==> src/rtl/adc_spi_reader.sv <==
// adc_spi_reader: SPI master for an 8-channel 12-bit serial ADC.
// Each frame sends the next channel address and reads back the result of
// the previous frame's conversion. The block therefore remembers which
// channel the in-flight data belongs to.
module adc_spi_reader #(
    parameter int CLK_DIV    = 4,   // sclk half-period in clk cycles, >= 2
    parameter int FRAME_BITS = 16,  // sclk cycles per frame
    parameter int DATA_BITS  = 12   // result width, low bits of the frame
) (
    input  logic                 clk,
    input  logic                 resetn,
    input  logic                 start,
    input  logic [2:0]           channel_addr,
    output logic                 busy,
    output logic                 sample_valid,
    output logic [DATA_BITS-1:0] sample_data,
    output logic [2:0]           sample_channel,
    output logic                 spi_cs_n,
    output logic                 spi_sclk,
    output logic                 spi_mosi,
    input  logic                 spi_miso
);

    localparam int CW = (CLK_DIV > 1) ? $clog2(CLK_DIV) : 1;
    localparam int BW = $clog2(FRAME_BITS);

    localparam logic [1:0] IDLE  = 2'd0;
    localparam logic [1:0] SETUP = 2'd1;
    localparam logic [1:0] SHIFT = 2'd2;
    localparam logic [1:0] HOLD  = 2'd3;

    logic [1:0]            state;
    logic [CW-1:0]         div_cnt;
    logic [BW-1:0]         bit_cnt;
    logic [FRAME_BITS-1:0] tx;
    logic [FRAME_BITS-1:0] tx_load;
    // Only the low DATA_BITS of the frame matter; leading zeros shift out.
    logic [DATA_BITS-1:0]  rx;
    logic [2:0]            cur_addr;
    logic [2:0]            prev_addr;
    logic                  primed;
    logic                  div_last;
    logic                  bit_last;

    // Outgoing control word: two don't-care zeros, address, then zeros.
    always_comb begin
        tx_load  = {2'b00, channel_addr, {(FRAME_BITS-5){1'b0}}};
        div_last = (div_cnt == CW'(CLK_DIV - 1));
        bit_last = (bit_cnt == BW'(FRAME_BITS - 1));
    end

    // Frame sequencer: SETUP (cs low, sclk high), 16 low-then-high sclk
    // periods, HOLD, then a mandatory IDLE cycle with cs high.
    always_ff @(posedge clk or negedge resetn) begin
        if (!resetn) begin
            state          <= IDLE;
            div_cnt        <= '0;
            bit_cnt        <= '0;
            tx             <= '0;
            rx             <= '0;
            cur_addr       <= '0;
            prev_addr      <= '0;
            primed         <= 1'b0;
            busy           <= 1'b0;
            sample_valid   <= 1'b0;
            sample_data    <= '0;
            sample_channel <= '0;
            spi_cs_n       <= 1'b1;
            spi_sclk       <= 1'b1;
            spi_mosi       <= 1'b0;
        end else begin
            sample_valid <= 1'b0;
            case (state)
                IDLE: begin
                    spi_cs_n <= 1'b1;
                    spi_sclk <= 1'b1;
                    div_cnt  <= '0;
                    bit_cnt  <= '0;
                    if (start) begin
                        cur_addr <= channel_addr;
                        tx       <= tx_load;
                        spi_mosi <= tx_load[FRAME_BITS-1];
                        busy     <= 1'b1;
                        spi_cs_n <= 1'b0;
                        state    <= SETUP;
                    end
                end
                SETUP: begin
                    if (div_last) begin
                        // First falling edge re-drives bit 0 unchanged.
                        div_cnt  <= '0;
                        spi_sclk <= 1'b0;
                        spi_mosi <= tx[FRAME_BITS-1];
                        tx       <= tx << 1;
                        state    <= SHIFT;
                    end else begin
                        div_cnt <= div_cnt + 1'b1;
                    end
                end
                SHIFT: begin
                    if (div_last) begin
                        div_cnt <= '0;
                        if (!spi_sclk) begin
                            // Rising edge: ADC data has been stable for a
                            // half period, so miso is sampled directly.
                            spi_sclk <= 1'b1;
                            rx       <= {rx[DATA_BITS-2:0], spi_miso};
                        end else if (bit_last) begin
                            // High half of the last period done.
                            state <= HOLD;
                        end else begin
                            bit_cnt  <= bit_cnt + 1'b1;
                            spi_sclk <= 1'b0;
                            spi_mosi <= tx[FRAME_BITS-1];
                            tx       <= tx << 1;
                        end
                    end else begin
                        div_cnt <= div_cnt + 1'b1;
                    end
                end
                HOLD: begin
                    if (div_last) begin
                        div_cnt   <= '0;
                        spi_cs_n  <= 1'b1;
                        busy      <= 1'b0;
                        state     <= IDLE;
                        // Data just read belongs to the previous frame's
                        // address; the first frame after reset has none.
                        if (primed) begin
                            sample_valid   <= 1'b1;
                            sample_data    <= rx;
                            sample_channel <= prev_addr;
                        end
                        primed    <= 1'b1;
                        prev_addr <= cur_addr;
                    end else begin
                        div_cnt <= div_cnt + 1'b1;
                    end
                end
                default: state <= IDLE;
            endcase
        end
    end

endmodule
==> config.mk <==
export PLATFORM = ihp-sg13g2
export DESIGN_NAME = adc_spi_reader
export DESIGN_NICKNAME = d
export VERILOG_FILES = /design/src/rtl/adc_spi_reader.sv
export SDC_FILE = /design/constraint.sdc
export NUM_CORES = 1
export LEC_CHECK = 0
export BUFFER_PORTS_ARGS = -buffer_cell sg13g2_buf_1
export CORE_UTILIZATION = 51
export DETAILED_ROUTE_END_ITERATION = 6
export GPL_TIMING_DRIVEN = 0
export HOLD_SLACK_MARGIN = 0.12
export PLACE_DENSITY = 0.77
export SETUP_SLACK_MARGIN = 0.02
export SLEW_MARGIN = 20
export SYNTH_ARGS = -nofsm -noshare
export SYNTH_HDL_FRONTEND = slang
export SYNTH_SLANG_ARGS = --single-unit
==> constraint.sdc <==
create_clock -name clk -period 0.95 [get_ports clk]
set_input_delay 0.095 -clock clk [delete_from_list [all_inputs] [get_ports clk]]
set_output_delay 0.095 -clock clk [all_outputs]
set_load 0.01 [all_outputs]
## After elaboration in Yosys (flattened, before gate mapping)

Index checks and enable logic that the tools add are counted.

| word-level totals | value |
|---|---|
| RAM bits | 0 |
| register bits after elaboration | 63 |
| memories kept | 0 |
| bits in latches | 0 |
| logic and storage cells | 83 |
| output and inout port bits | 20 |
| input bits | 7 |
| memory bits (read-only) | 0 |

| operators by class | value |
|---|---|
| $lt $le $gt $ge | 0 |
| multiply operators | 0 |
| muxes and demuxes | 38 |
| reduce and logical (&&, ||, !) cells | 15 |
| equality and inequality tests | 12 |
| div/mod/pow operators | 0 |
| $add $sub $neg | 2 |
| bitwise gates (word level) | 1 |
| shift-type cells | 0 |

Operators by type and width:

| kind | count |
|---|---|
| $mux W16 | 5 |
| $pmux W16 S3 | 1 |
| $mux W1 | 15 |
| $mux W2 | 7 |
| $ne A2 B2 Y1 const B | 7 |
| $mux W4 | 3 |
| $reduce_and A3 Y1 | 4 |
| $reduce_and A6 Y1 | 2 |
| $pmux W2 S4 | 1 |
| $pmux W4 S2 | 1 |
| $eq A2 B2 Y1 const B | 3 |
| $pmux W1 S3 | 2 |
| $reduce_and A2 Y1 | 3 |
| $add A4 B1 Y4 const B | 1 |
| $eq A4 B4 Y1 const B | 1 |
| $pmux W1 S2 | 2 |
| $pmux W2 S2 | 1 |
| $reduce_and A4 Y1 | 1 |
| $reduce_bool A2 Y1 | 2 |
| $reduce_bool A3 Y1 | 1 |
| $reduce_or A3 Y1 | 1 |
| $add A2 B1 Y2 const B | 1 |
| $eq A2 B1 Y1 const B | 1 |
| $logic_not A2 Y1 | 1 |
| $not A1 Y1 | 1 |

## Logic depth before layout (Yosys ltp)

Gate-level depths: netlist (run 1).

| depth | value |
|---|---|
| depth in word-level cells | 5 |
| depth in mapped cells | 5 |
| gate-level depth less buffers | 4 |

## Worst setup path after synthesis (run 1)

OpenSTA, ideal clock, no wires.

| timing | value |
|---|---|
| path kind | register to register |
| start point | register spi_sclk |
| end point | register rx[5] |
| required time | 0.828 ns |
| arrival | 0.892 ns |
| cell stages (with the launch flop) | 5 |
| setup slack | -0.063 ns |
| buffers on the path | 1 |
| period minus slack after synthesis | 1.013 ns |
| cells stage by stage | dfrbpq_1 > inv_1 > nor4_2 > buf_2 > mux2_1 |

| on the way | value |
|---|---|
| cells in the longest elaborated chain, start to end | 2 |

RTL lines:

| what | line | source |
|---|---|---|
| start, declared | 19 | `output logic spi_sclk,` |
| start signal, assigned | 69 | `spi_sclk <= 1'b1;` |
| start signal, assigned | 76 | `spi_sclk <= 1'b1;` |
| start signal, assigned | 92 | `spi_sclk <= 1'b0;` |
| $not A1 Y1 (no source line) | - |  |
| $reduce_and A3 Y1 (no source line) | - |  |
| end signal, assigned | 107 | `rx <= {rx[DATA_BITS-2:0], spi_miso};` |
| end, declared | 38 | `logic [DATA_BITS-1:0] rx;` |

No other way between the ends.
A chain may end at the register's enable or synchronous reset.

## Final worst setup path (run 1)

| timing | value |
|---|---|
| start point | register bit_cnt[2] |
| end point | register tx[12] |

| on the way | value |
|---|---|
| cells in the longest elaborated chain, start to end | 3 |

RTL lines:

| what | line | source |
|---|---|---|
| start, declared | 34 | `logic [BW-1:0] bit_cnt;` |
| start signal, assigned | 112 | `bit_cnt <= bit_cnt + 1'b1;` |
| $eq A4 B4 Y1 | 49 | `bit_last = (bit_cnt == BW'(FRAME_BITS - 1));` |
| $ne A2 B2 Y1 (no source line) | - |  |
| $reduce_and A6 Y1 (no source line) | - |  |
| end signal, assigned | 81 | `tx <= tx_load;` |
| end signal, assigned | 94 | `tx <= tx << 1;` |
| end signal, assigned | 115 | `tx <= tx << 1;` |
| end, declared | 35 | `logic [FRAME_BITS-1:0] tx;` |

No other way between the ends.

==> impl_metrics.json, run 1 <==
{
  "seq_area_frac_synth_pct": 64.4,
  "status": "finished, violations left",
  "synthMuxAreaShare_pct": 18.6,
  "area.growth.synth_to_final_pct": 26.4,
  "syn_area_per_cell_um2": 24.4,
  "synth_cell_types": 29,
  "ctsRootBufferMaster": "sg13g2_buf_4",
  "dieWidth_um": 123,
  "synth_compound_area_share_pct": 4.49,
  "final_instance_area_um2": 5000,
  "crit_path_cell_trace": "and4_1 -> nor3_2 -> a22oi_1 -> buf_4 -> mux2_1",
  "clk_pin_slew_ns": 0.05,
  "drc": 0,
  "synthesis.area_um2": 3960,
  "grt_max_degree": 9,
  "routedWlPerCell_um": 27.0,
  "synth.top_cells.by_area": "sg13g2_dfrbpq_1 (64%), sg13g2_mux2_1 (16%), sg13g2_mux2_2 (3.0%)",
  "detail_route.first_pass.iterations": 4,
  "setup.worst_path.end_class": "flop",
  "postRouteWirelength_mm": 6.85,
  "initial_util_pct": 54.5,
  "maxCapViolations": 0,
  "timing.slew.headroom_pct": 91.0,
  "crit_fanout": 6,
  "number_of_global_route_vias_before_repair": 1584,
  "synth_largest_area_cell": "sg13g2_dfrbpq_1",
  "numCtsBuffers": 9,
  "violations": "setup timing",
  "fanout_violations": 0,
  "clock_power_share_pct": 22.3,
  "worst_case_vdd_ir_drop_v": 0.00946,
  "h_tree_levels": 3,
  "drt_iter0_drc": 104,
  "setup_viol_count_final": 25,
  "design_power_total_mw": 3.85,
  "grt_remaining_overflow": 0,
  "vias": 1572,
  "worst_slack_ns": -0.0890,
  "gr-usage-all-layers_pct": 6.10,
  "num_io_pins": 27,
  "design.final.nets": 256,
  "crit_path_top_delay_cell": "sg13g2_dfrbpq_2",
  "drtAntennaViolNets": 0,
  "clkLatencyLatePin_ns": 0.24,
  "hold_viol_final": 0,
  "timing.clock.skew_ns": 0.00660,
  "total_power_density_per_cell_area_nw_per_um2": 770,
  "num_tap_cells": 0,
  "net-switching-power_mw": 0.505,
  "start_kind": "flop",
  "worst_hold_path_type": "in -> reg",
  "synth_comb_area_leader": "multiplexers",
  "synth_seq_cells": 52,
  "layout-drive-gt1-share_pct": 20.5,
  "cp_data_required_time_ns": 1.07,
  "tightestPinTransition_ns": 0.225,
  "portion_of_total_power_attributed_to_sequential_cells_pct": 76.0,
  "timing_worst_setup_path_type": "reg -> reg",
  "power.share.combinational_pct": 1.7,
  "synthXorXnorAreaFrac_pct": 1.10,
  "drt-vias-per-instance": 6.19,
  "layout_min_cycle_time_ns": 1.04,
  "final-max-slew-violation-count": 0,
  "power_leakage_nw": 182,
  "max_stage_delay_ns": 0.21,
  "design.die.area_um2": 15100,
  "period_share_pct": 109,
  "dp_hpwl_mm": 4.33,
  "worst_ep_arrival_ns": 1.16,
  "die-height_um": 123,
  "grt_first_pass_wirelength_mm": 10.2,
  "gpl.final_weighted_congestion": 0.479,
  "io_buffer_count": 26,
  "tritoncts": "done",
  "clock_sink_count": 52,
  "postSynthCellCount": 162,
  "netlist.area_leader.share_pct": 64.4,
  "count_of_inserted_antenna_diode_cells": 0,
  "synth.net_count": 169,
  "cell_internal_pwr_mw": 3.34,
  "rows": 22,
  "coreArea_um2": 7260,
  "switching_share_of_power_pct": 13.1,
  "max_freq_mhz": 962,
  "max-clock-path-buffers": 2,
  "number_of_warning_messages_in_the_yosys_log": 1,
  "place_area_um2": 4270,
  "unrepaired_setup_endpoints_after_global_routing": "yes",
  "final_core_occ_pct": 68.9,
  "grt_antenna_before_repair": 0,
  "yosys.area_share.simple_pct": 8.80
}
per-layer routing:
layer	wire length, um	global-route usage [%]	up-vias
Metal5	0	0	-
Metal4	258	0	0
Metal3	2700	8.96	46
Metal2	3900	16.4	733
Metal1	-	-	793
logic make-up (layout without fill, tap and decap cells):
| family | Yosys count | after routing |
|---|---|---|
| flops | 52 | 52 |
| simple gates | 36 | 36 |
| mux | 40 | 40 |
| buf+inv | 13 | 105 |
| compound gates | 18 | 18 |
| xor+xnor | 3 | 3 |
state kept, by name (all words and copies together), names as in the netlist:
| signal | flops |
|---|---|
| rx | 12 |
| sample_data | 12 |
| tx | 5 |
| bit_cnt | 4 |
| cur_addr | 3 |
| prev_addr | 3 |
| sample_channel | 3 |
| div_cnt | 2 |
| state | 2 |
| busy | 1 |
| primed | 1 |
| sample_valid | 1 |
| spi_cs_n | 1 |
| spi_mosi | 1 |
| spi_sclk | 1 |
area by class of cell:
class                      count  area [um2]
inverter                       8        56.2
clock buffer                  12         152
fill                         300        2260
clock inverter                 4        21.8
multi-input combinational     97        1340
sequential                    52        2560
buffer                         5        83.5
timing repair buffer          76         782
power by group through the flow:
stage / clock (mW) / combinational [mW] / sequential [mW]
2_1_floorplan: 0 / 0.00744 / 2.96
3_3_place_gp: 0 / 0.0400 / 2.97
3_5_place_dp: 0 / 0.0502 / 2.96
4_1_cts: 0.883 / 0.0602 / 2.92
5_1_grt: 0.967 / 0.0705 / 2.92
6_report: 0.859 / 0.0648 / 2.93
worst max-delay path: cells and delay by family, from the launching register on:
kind / cells / cell delay [ns]
multiplexers: 1 / 0.17
AND/OR/NAND/NOR: 2 / 0.28
AO/OA/AOI/OAI: 1 / 0.12
buffers and inverters: 1 / 0.15
flip-flops: 1 / 0.21
what timing repair did:
action,4_1_cts,5_1_grt
gates resized for setup,33,10
setup endpoints to repair,44,44
hold endpoints to repair,5,1
pin swaps,8,11
setup buffers,23,11
hold buffers,4,2
synthesized netlist by cell type (all sizes together):
library cell	number
a21o	3
a21oi	5
a22oi	2
and2	4
and3	1
and4	1
buf	5
dfrbpq	52
inv	8
mux2	40
nand2	6
nand2b	1
nand3	4
nand4	1
nor2	9
nor2b	1
nor3	3
nor4	4
o21ai	8
or4	1
xnor2	2
xor2	1
stage by stage:
stage               cells  setup slack, ns  hold slack [ns]  TNS [ns]
floorplan             162          -0.0429            0.192    -0.429
global placement      188           -0.572            0.276    -32.30
detailed placement    201           -0.424            0.281     -8.74
CTS                   243          -0.0293            0.123    -0.250
global route          254           -0.128            0.219     -2.04
finish                254          -0.0890            0.230    -0.916
final timing paths:
check	start	endpoint	slack [ns]	cells after the start
max in group asynchronous	resetn	sample_data[8]	0.38	3
min	start	state[0]	0.23	5
min in group asynchronous	resetn	state[0]	0.26	2
max	bit_cnt[2]	tx[12]	-0.09	5
max reg2reg	bit_cnt[2]	tx[12]	-0.09	5
min reg2reg	sample_data[7]	sample_data[7]	0.32	1
placed cells by master, fill, tap and decap left out, drive strengths merged:
| master | netlist | layout |
|---|---|---|
| inv | 8 | 12 |
| o21ai | 8 | 8 |
| and2 | 4 | 4 |
| nand2 | 6 | 6 |
| nand3 | 4 | 4 |
| and3 | 1 | 1 |
| dfrbpq | 52 | 52 |
| or4 | 1 | 1 |
| xnor2 | 2 | 2 |
| buf | 5 | 87 |
| nand4 | 1 | 1 |
| nor2 | 9 | 9 |
| a21o | 3 | 3 |
| a22oi | 2 | 2 |
| nor2b | 1 | 1 |
| nand2b | 1 | 1 |
| mux2 | 40 | 40 |
| and4 | 1 | 1 |
| a21oi | 5 | 5 |
| xor2 | 1 | 1 |
| nor3 | 3 | 3 |
| nor4 | 4 | 4 |
| dlygate4sd3 | 0 | 6 |
(Power assumes the default switching activity.)
==> run 2, diff against run 1 <==
--- a/config.mk
+++ b/config.mk
@@ -8,7 +8,6 @@
 export BUFFER_PORTS_ARGS = -buffer_cell sg13g2_buf_1
 export CORE_UTILIZATION = 51
 export DETAILED_ROUTE_END_ITERATION = 6
-export GPL_TIMING_DRIVEN = 0
 export HOLD_SLACK_MARGIN = 0.12
 export PLACE_DENSITY = 0.77
 export SETUP_SLACK_MARGIN = 0.02
==> run 2 against run 1 <==
Effect of this change: non-clock buffer count decreased by 8; fmax rose by 5.8%; via count down 5.0%; clock skew rose by 0.00066 ns; the run still ends with setup timing unresolved; worst hold slack got worse by 0.084 ns; first-iteration DRC count is 38% lower; total power is 0.20% higher.
==> impl_metrics.json, run 2 (synthesized netlist as in run 1, its figures left out) <==
{
  "fanout_violations": 0,
  "gpl.final_weighted_congestion": 0.484,
  "max_freq_mhz": 1020,
  "layout-drive-gt1-share_pct": 19.1,
  "path_buf_inv": 1,
  "gr-usage-all-layers_pct": 5.74,
  "worst_ep_arrival_ns": 1.09,
  "number_of_global_route_vias_before_repair": 1586,
  "detail_route.first_pass.iterations": 4,
  "grt_first_pass_wirelength_mm": 9.91,
  "design.final.nets": 248,
  "hold_viol_final": 0,
  "routedWlPerCell_um": 25.2,
  "ctsRootBufferMaster": "sg13g2_buf_4",
  "coreArea_um2": 7260,
  "worst_case_vdd_ir_drop_v": 0.00748,
  "clock_sink_count": 52,
  "grt_max_degree": 9,
  "period_share_pct": 103,
  "layout_min_cycle_time_ns": 0.982,
  "tritoncts": "done",
  "dp_hpwl_mm": 4.68,
  "setup.worst_path.end_class": "flop",
  "violations": "setup timing",
  "worst_slack_ns": -0.0321,
  "setup_viol_count_final": 23,
  "postRouteWirelength_mm": 6.20,
  "count_of_inserted_antenna_diode_cells": 0,
  "final-max-slew-violation-count": 0,
  "clkLatencyLatePin_ns": 0.23,
  "status": "finished, violations left",
  "rows": 22,
  "final_core_occ_pct": 66.0,
  "start_kind": "flop",
  "max-clock-path-buffers": 2,
  "die-height_um": 123,
  "timing.clock.skew_ns": 0.00726,
  "max_stage_delay_ns": 0.20,
  "timing.slew.headroom_pct": 91.5,
  "h_tree_levels": 3,
  "design_power_total_mw": 3.86,
  "maxCapViolations": 0,
  "dieWidth_um": 123,
  "drc": 0,
  "grt_antenna_before_repair": 0,
  "tightestPinTransition_ns": 0.214,
  "initial_util_pct": 54.5,
  "total_power_density_per_cell_area_nw_per_um2": 804,
  "crit_path_top_delay_cell": "sg13g2_dfrbpq_2",
  "num_io_pins": 27,
  "area.growth.synth_to_final_pct": 21.2,
  "crit_path_cell_trace": "nand2_2 -> nor3_1 -> a22oi_1 -> buf_8 -> mux2_1",
  "most_common_cell_after_layout_fill_and_taps_aside": "sg13g2_buf_1",
  "num_tap_cells": 0,
  "unrepaired_setup_endpoints_after_global_routing": "yes",
  "most-common-layout-cells": "sg13g2_buf_1 (52), sg13g2_dfrbpq_1 (47), sg13g2_mux2_1 (34)",
  "drt_iter0_drc": 65,
  "path_delay_family": "simple AND/OR/NAND/NOR gates",
  "numCtsBuffers": 9,
  "io_buffer_count": 26,
  "crit_fanout": 6,
  "vias": 1494,
  "clk_pin_slew_ns": 0.05,
  "worst_hold_path_type": "in -> reg",
  "design.die.area_um2": 15100,
  "cp_data_required_time_ns": 1.06,
  "drtAntennaViolNets": 0,
  "grt_remaining_overflow": 0,
  "timing_worst_setup_path_type": "reg -> reg",
  "power_leakage_nw": 186,
  "reg_top3": "rx: 12 flops, sample_data: 12 flops, tx: 5 flops",
  "drt-vias-per-instance": 6.07
}
## run 2: layout make-up
class / instances / area, um2
inverters: 8 / 45.4
multi-input cells: 97 / 1320
fillers: 329 / 2470
clock inverters: 4 / 21.8
flip-flops and latches: 52 / 2560
repair buffers: 73 / 706
clock buffers: 12 / 152
## run 2: power by group
part / switching, mW / total (mW) / internal (mW)
Combinational: 0.0366 / 0.0691 / 0.0325
Sequential: 0.00627 / 2.93 / 2.92
Clock: 0.465 / 0.862 / 0.397
Total: 0.508 / 3.86 / 3.35
## run 2: what timing repair did
action                                  CTS  global route
endpoints found under the setup margin   33            40
hold buffers                              4             0
pin swaps                                 2             4
endpoints found under the hold margin     5             0
resized for setup                         7             5
setup buffers                             2             1
## run 2: through the flow
stage | std cells | setup TNS, ns | hold slack, ns | area [um2] | setup WS [ns]
after global routing | 246 | -1.70 | 0.151 | 4800 | -0.0690
after global placement | 223 | 0 | 0.285 | 4490 | 0.0114
after CTS | 245 | -0.156 | 0.135 | 4780 | -0.0198
after detailed placement | 223 | -0.259 | 0.287 | 4490 | -0.0343
final | 246 | -0.302 | 0.146 | 4800 | -0.0321
after floorplan | 162 | -0.429 | 0.192 | 3980 | -0.0429
## run 2: worst paths after layout
check | startpoint | end | slack (ns) | cells past startpoint
setup / recovery | div_cnt[0] | tx[14] | -0.03 | 5
hold / removal | start | spi_cs_n | 0.15 | 3
setup reg to reg | div_cnt[0] | tx[14] | -0.03 | 5
hold reg to reg | primed | primed | 0.30 | 1
max in group asynchronous | resetn | tx[14] | 0.47 | 3
min in group asynchronous | resetn | bit_cnt[2] | 0.17 | 1
## run 2: routing by layer
metal | wire length [um] | vias to the layer above | GRT usage (%)
Metal5 | 0 | - | 0
Metal1 | - | 776 | -
Metal4 | 213 | 0 | 0.244
Metal3 | 2590 | 39 | 8.50
Metal2 | 3390 | 679 | 15.1
## run 2: tightest hold or removal path: stages
cell and delay, ns:
sg13g2_buf_1 0.07, sg13g2_nand2_1 0.10, sg13g2_a21oi_1 0.08
==> run 3, diff against run 2 <==
--- a/config.mk
+++ b/config.mk
@@ -9,7 +9,7 @@
 export CORE_UTILIZATION = 51
 export DETAILED_ROUTE_END_ITERATION = 6
 export HOLD_SLACK_MARGIN = 0.12
-export PLACE_DENSITY = 0.77
+export PLACE_DENSITY_LB_ADDON = 0.08
 export SETUP_SLACK_MARGIN = 0.02
 export SLEW_MARGIN = 20
 export SYNTH_ARGS = -nofsm -noshare
==> run 3 against run 2 <==
Effect of this change: the run now ends clean; highest routed layer unchanged; wire length is 7.5% lower; worst hold slack worse by 0.011 ns; final area is 0.95% higher; total power is 0.11% lower; critical path type unchanged; register-to-register slack better by 0.05 ns; sequential cell count stayed put.
==> impl_metrics.json, run 3 (synthesized netlist as in run 1, its figures left out) <==
{
  "status": "finished clean",
  "cell_internal_pwr_mw": 3.35,
  "h_tree_levels": 3,
  "layout_min_cycle_time_ns": 0.937,
  "drt-metal2-wl_mm": 3.07,
  "clock_power_share_pct": 22.2,
  "layout.filler_cells": 332,
  "area.sequential_um2": 2550,
  "timing.slew.headroom_pct": 90.9,
  "clock_sink_count": 52,
  "tightestPinTransition_ns": 0.229,
  "number_of_global_route_vias_before_repair": 1554,
  "postRouteWirelength_mm": 5.74,
  "clkLatencyLatePin_ns": 0.23,
  "period_share_pct": 98.6,
  "unrepaired_setup_endpoints_after_global_routing": "yes",
  "area.growth.synth_to_final_pct": 22.4,
  "drt_iter0_drc": 75,
  "drc": 0,
  "worst_case_vdd_ir_drop_v": 0.00610,
  "design.final.nets": 250,
  "most-common-layout-cells": "sg13g2_buf_1 (59), sg13g2_dfrbpq_1 (48), sg13g2_mux2_1 (34)",
  "switching_share_of_power_pct": 13.0,
  "tritoncts": "done",
  "coreArea_um2": 7260,
  "finish.cell_count_without_fillers": 248,
  "setup_viol_count_final": 0,
  "grt_antenna_before_repair": 0,
  "place_area_um2": 4480,
  "num_io_pins": 27,
  "num_tap_cells": 0,
  "final_core_occ_pct": 66.7,
  "drt-vias-per-instance": 5.92,
  "portion_of_total_power_attributed_to_sequential_cells_pct": 75.9,
  "maxCapViolations": 0,
  "worst_hold_path_type": "in -> reg",
  "vias": 1467,
  "design.die.area_um2": 15100,
  "gr-usage-all-layers_pct": 5.43,
  "max_freq_mhz": 1070,
  "final-max-slew-violation-count": 0,
  "setup.worst_path.end_class": "flop",
  "grt_max_degree": 9,
  "worst_ep_arrival_ns": 1.05,
  "power.share.combinational_pct": 1.9,
  "metal3_wirelength_mm": 2.56,
  "layout-drive-gt1-share_pct": 17.3,
  "dr_wl_metal4_um": 112,
  "grt_remaining_overflow": 0,
  "max-clock-path-buffers": 2,
  "die-height_um": 123,
  "gpl.final_weighted_congestion": 0.471,
  "count_of_inserted_antenna_diode_cells": 0,
  "net-switching-power_mw": 0.501,
  "timing.clock.skew_ns": 0.00630,
  "detail_route.first_pass.iterations": 4,
  "ctsRootBufferMaster": "sg13g2_buf_4",
  "drtAntennaViolNets": 0,
  "numCtsBuffers": 9,
  "dp_hpwl_mm": 4.23,
  "worst_slack_ns": 0.0134,
  "initial_util_pct": 54.5,
  "most_common_cell_after_layout_fill_and_taps_aside": "sg13g2_buf_1",
  "reg_top3": "rx: 12 flops, sample_data: 12 flops, tx: 5 flops",
  "min_from": "start",
  "dieWidth_um": 123,
  "routedWlPerCell_um": 23.1,
  "timing.rr.start": "bit_cnt[2]",
  "area_occupied_by_multi_input_gates_um2": 1330,
  "final_instance_area_um2": 4840,
  "clk_pin_slew_ns": 0.05,
  "grt_first_pass_wirelength_mm": 9.26,
  "power_leakage_nw": 184,
  "rows": 22,
  "design_power_total_mw": 3.85,
  "total_power_density_per_cell_area_nw_per_um2": 796,
  "fanout_violations": 0,
  "hold_viol_final": 0,
  "crit_fanout": 6,
  "fin_setup_tns_ns": 0,
  "start_kind": "flop",
  "startpoint": "bit_cnt[2]",
  "preCtsSetupSlack_ns": -0.0411,
  "io_buffer_count": 26,
  "dpl.cell_count": 221,
  "timing_worst_setup_path_type": "reg -> reg",
  "cp_data_required_time_ns": 1.07,
  "hold_slack_ns": 0.136
}
run 3: changes by cell type in the layout (fill, tap and decap cells not counted), sizes merged:
| cell | delta |
|---|---|
| buf | +2 |
run 3: worst max-delay path: stages (launching register included):
cell and delay, ns:
sg13g2_dfrbpq_1 0.19, sg13g2_and4_1 0.19, sg13g2_nor3_2 0.05, sg13g2_a22oi_1 0.12
sg13g2_buf_8 0.12, sg13g2_mux2_1 0.16
run 3: cell type report:
| type | instances | share of cell area [%] |
|---|---|---|
| clock inverters | 4 | 0.450 |
| clock buffers | 12 | 3.15 |
| multi-input cells | 97 | 27.5 |
| flip-flops and latches | 52 | 52.8 |
| inverters | 8 | 0.974 |
| repair buffers | 75 | 15.2 |
run 3: path summary, 6_finish.rpt:
check,to,slack [ns],cells after the start
worst min register to register,primed,0.30,1
min in group asynchronous,tx[13],0.18,1
max in group asynchronous,sample_data[8],0.30,4
worst max-delay path,tx[14],0.01,5
worst min-delay path,spi_cs_n,0.14,3
worst max register to register,tx[14],0.01,5
run 3: power by group through the flow:
stage	clock, mW	sequential [mW]	combinational [mW]
2_1_floorplan	0	2.96	0.00744
3_3_place_gp	0	2.97	0.0601
3_5_place_dp	0	2.97	0.0633
4_1_cts	0.883	2.92	0.0733
5_1_grt	0.960	2.92	0.0788
6_report	0.856	2.93	0.0714
run 3: timing repair:
item                                   4_1_cts  5_1_grt
endpoints found under the hold margin        5        0
setup endpoints to repair                   19       25
cloned                                       0        0
gates resized for setup                      7        6
pin swaps                                    4        9
hold buffers                                 4        0
setup buffers                                5        3
run 3: per-layer routing:
layer / GRT usage, % / part of all wire (%) / up-vias
Metal5: 0 / 0 / -
Metal4: 0 / 2.0 / 0
Metal1: - / - / 780
Metal3: 8.66 / 45 / 21
Metal2: 13.7 / 53 / 666
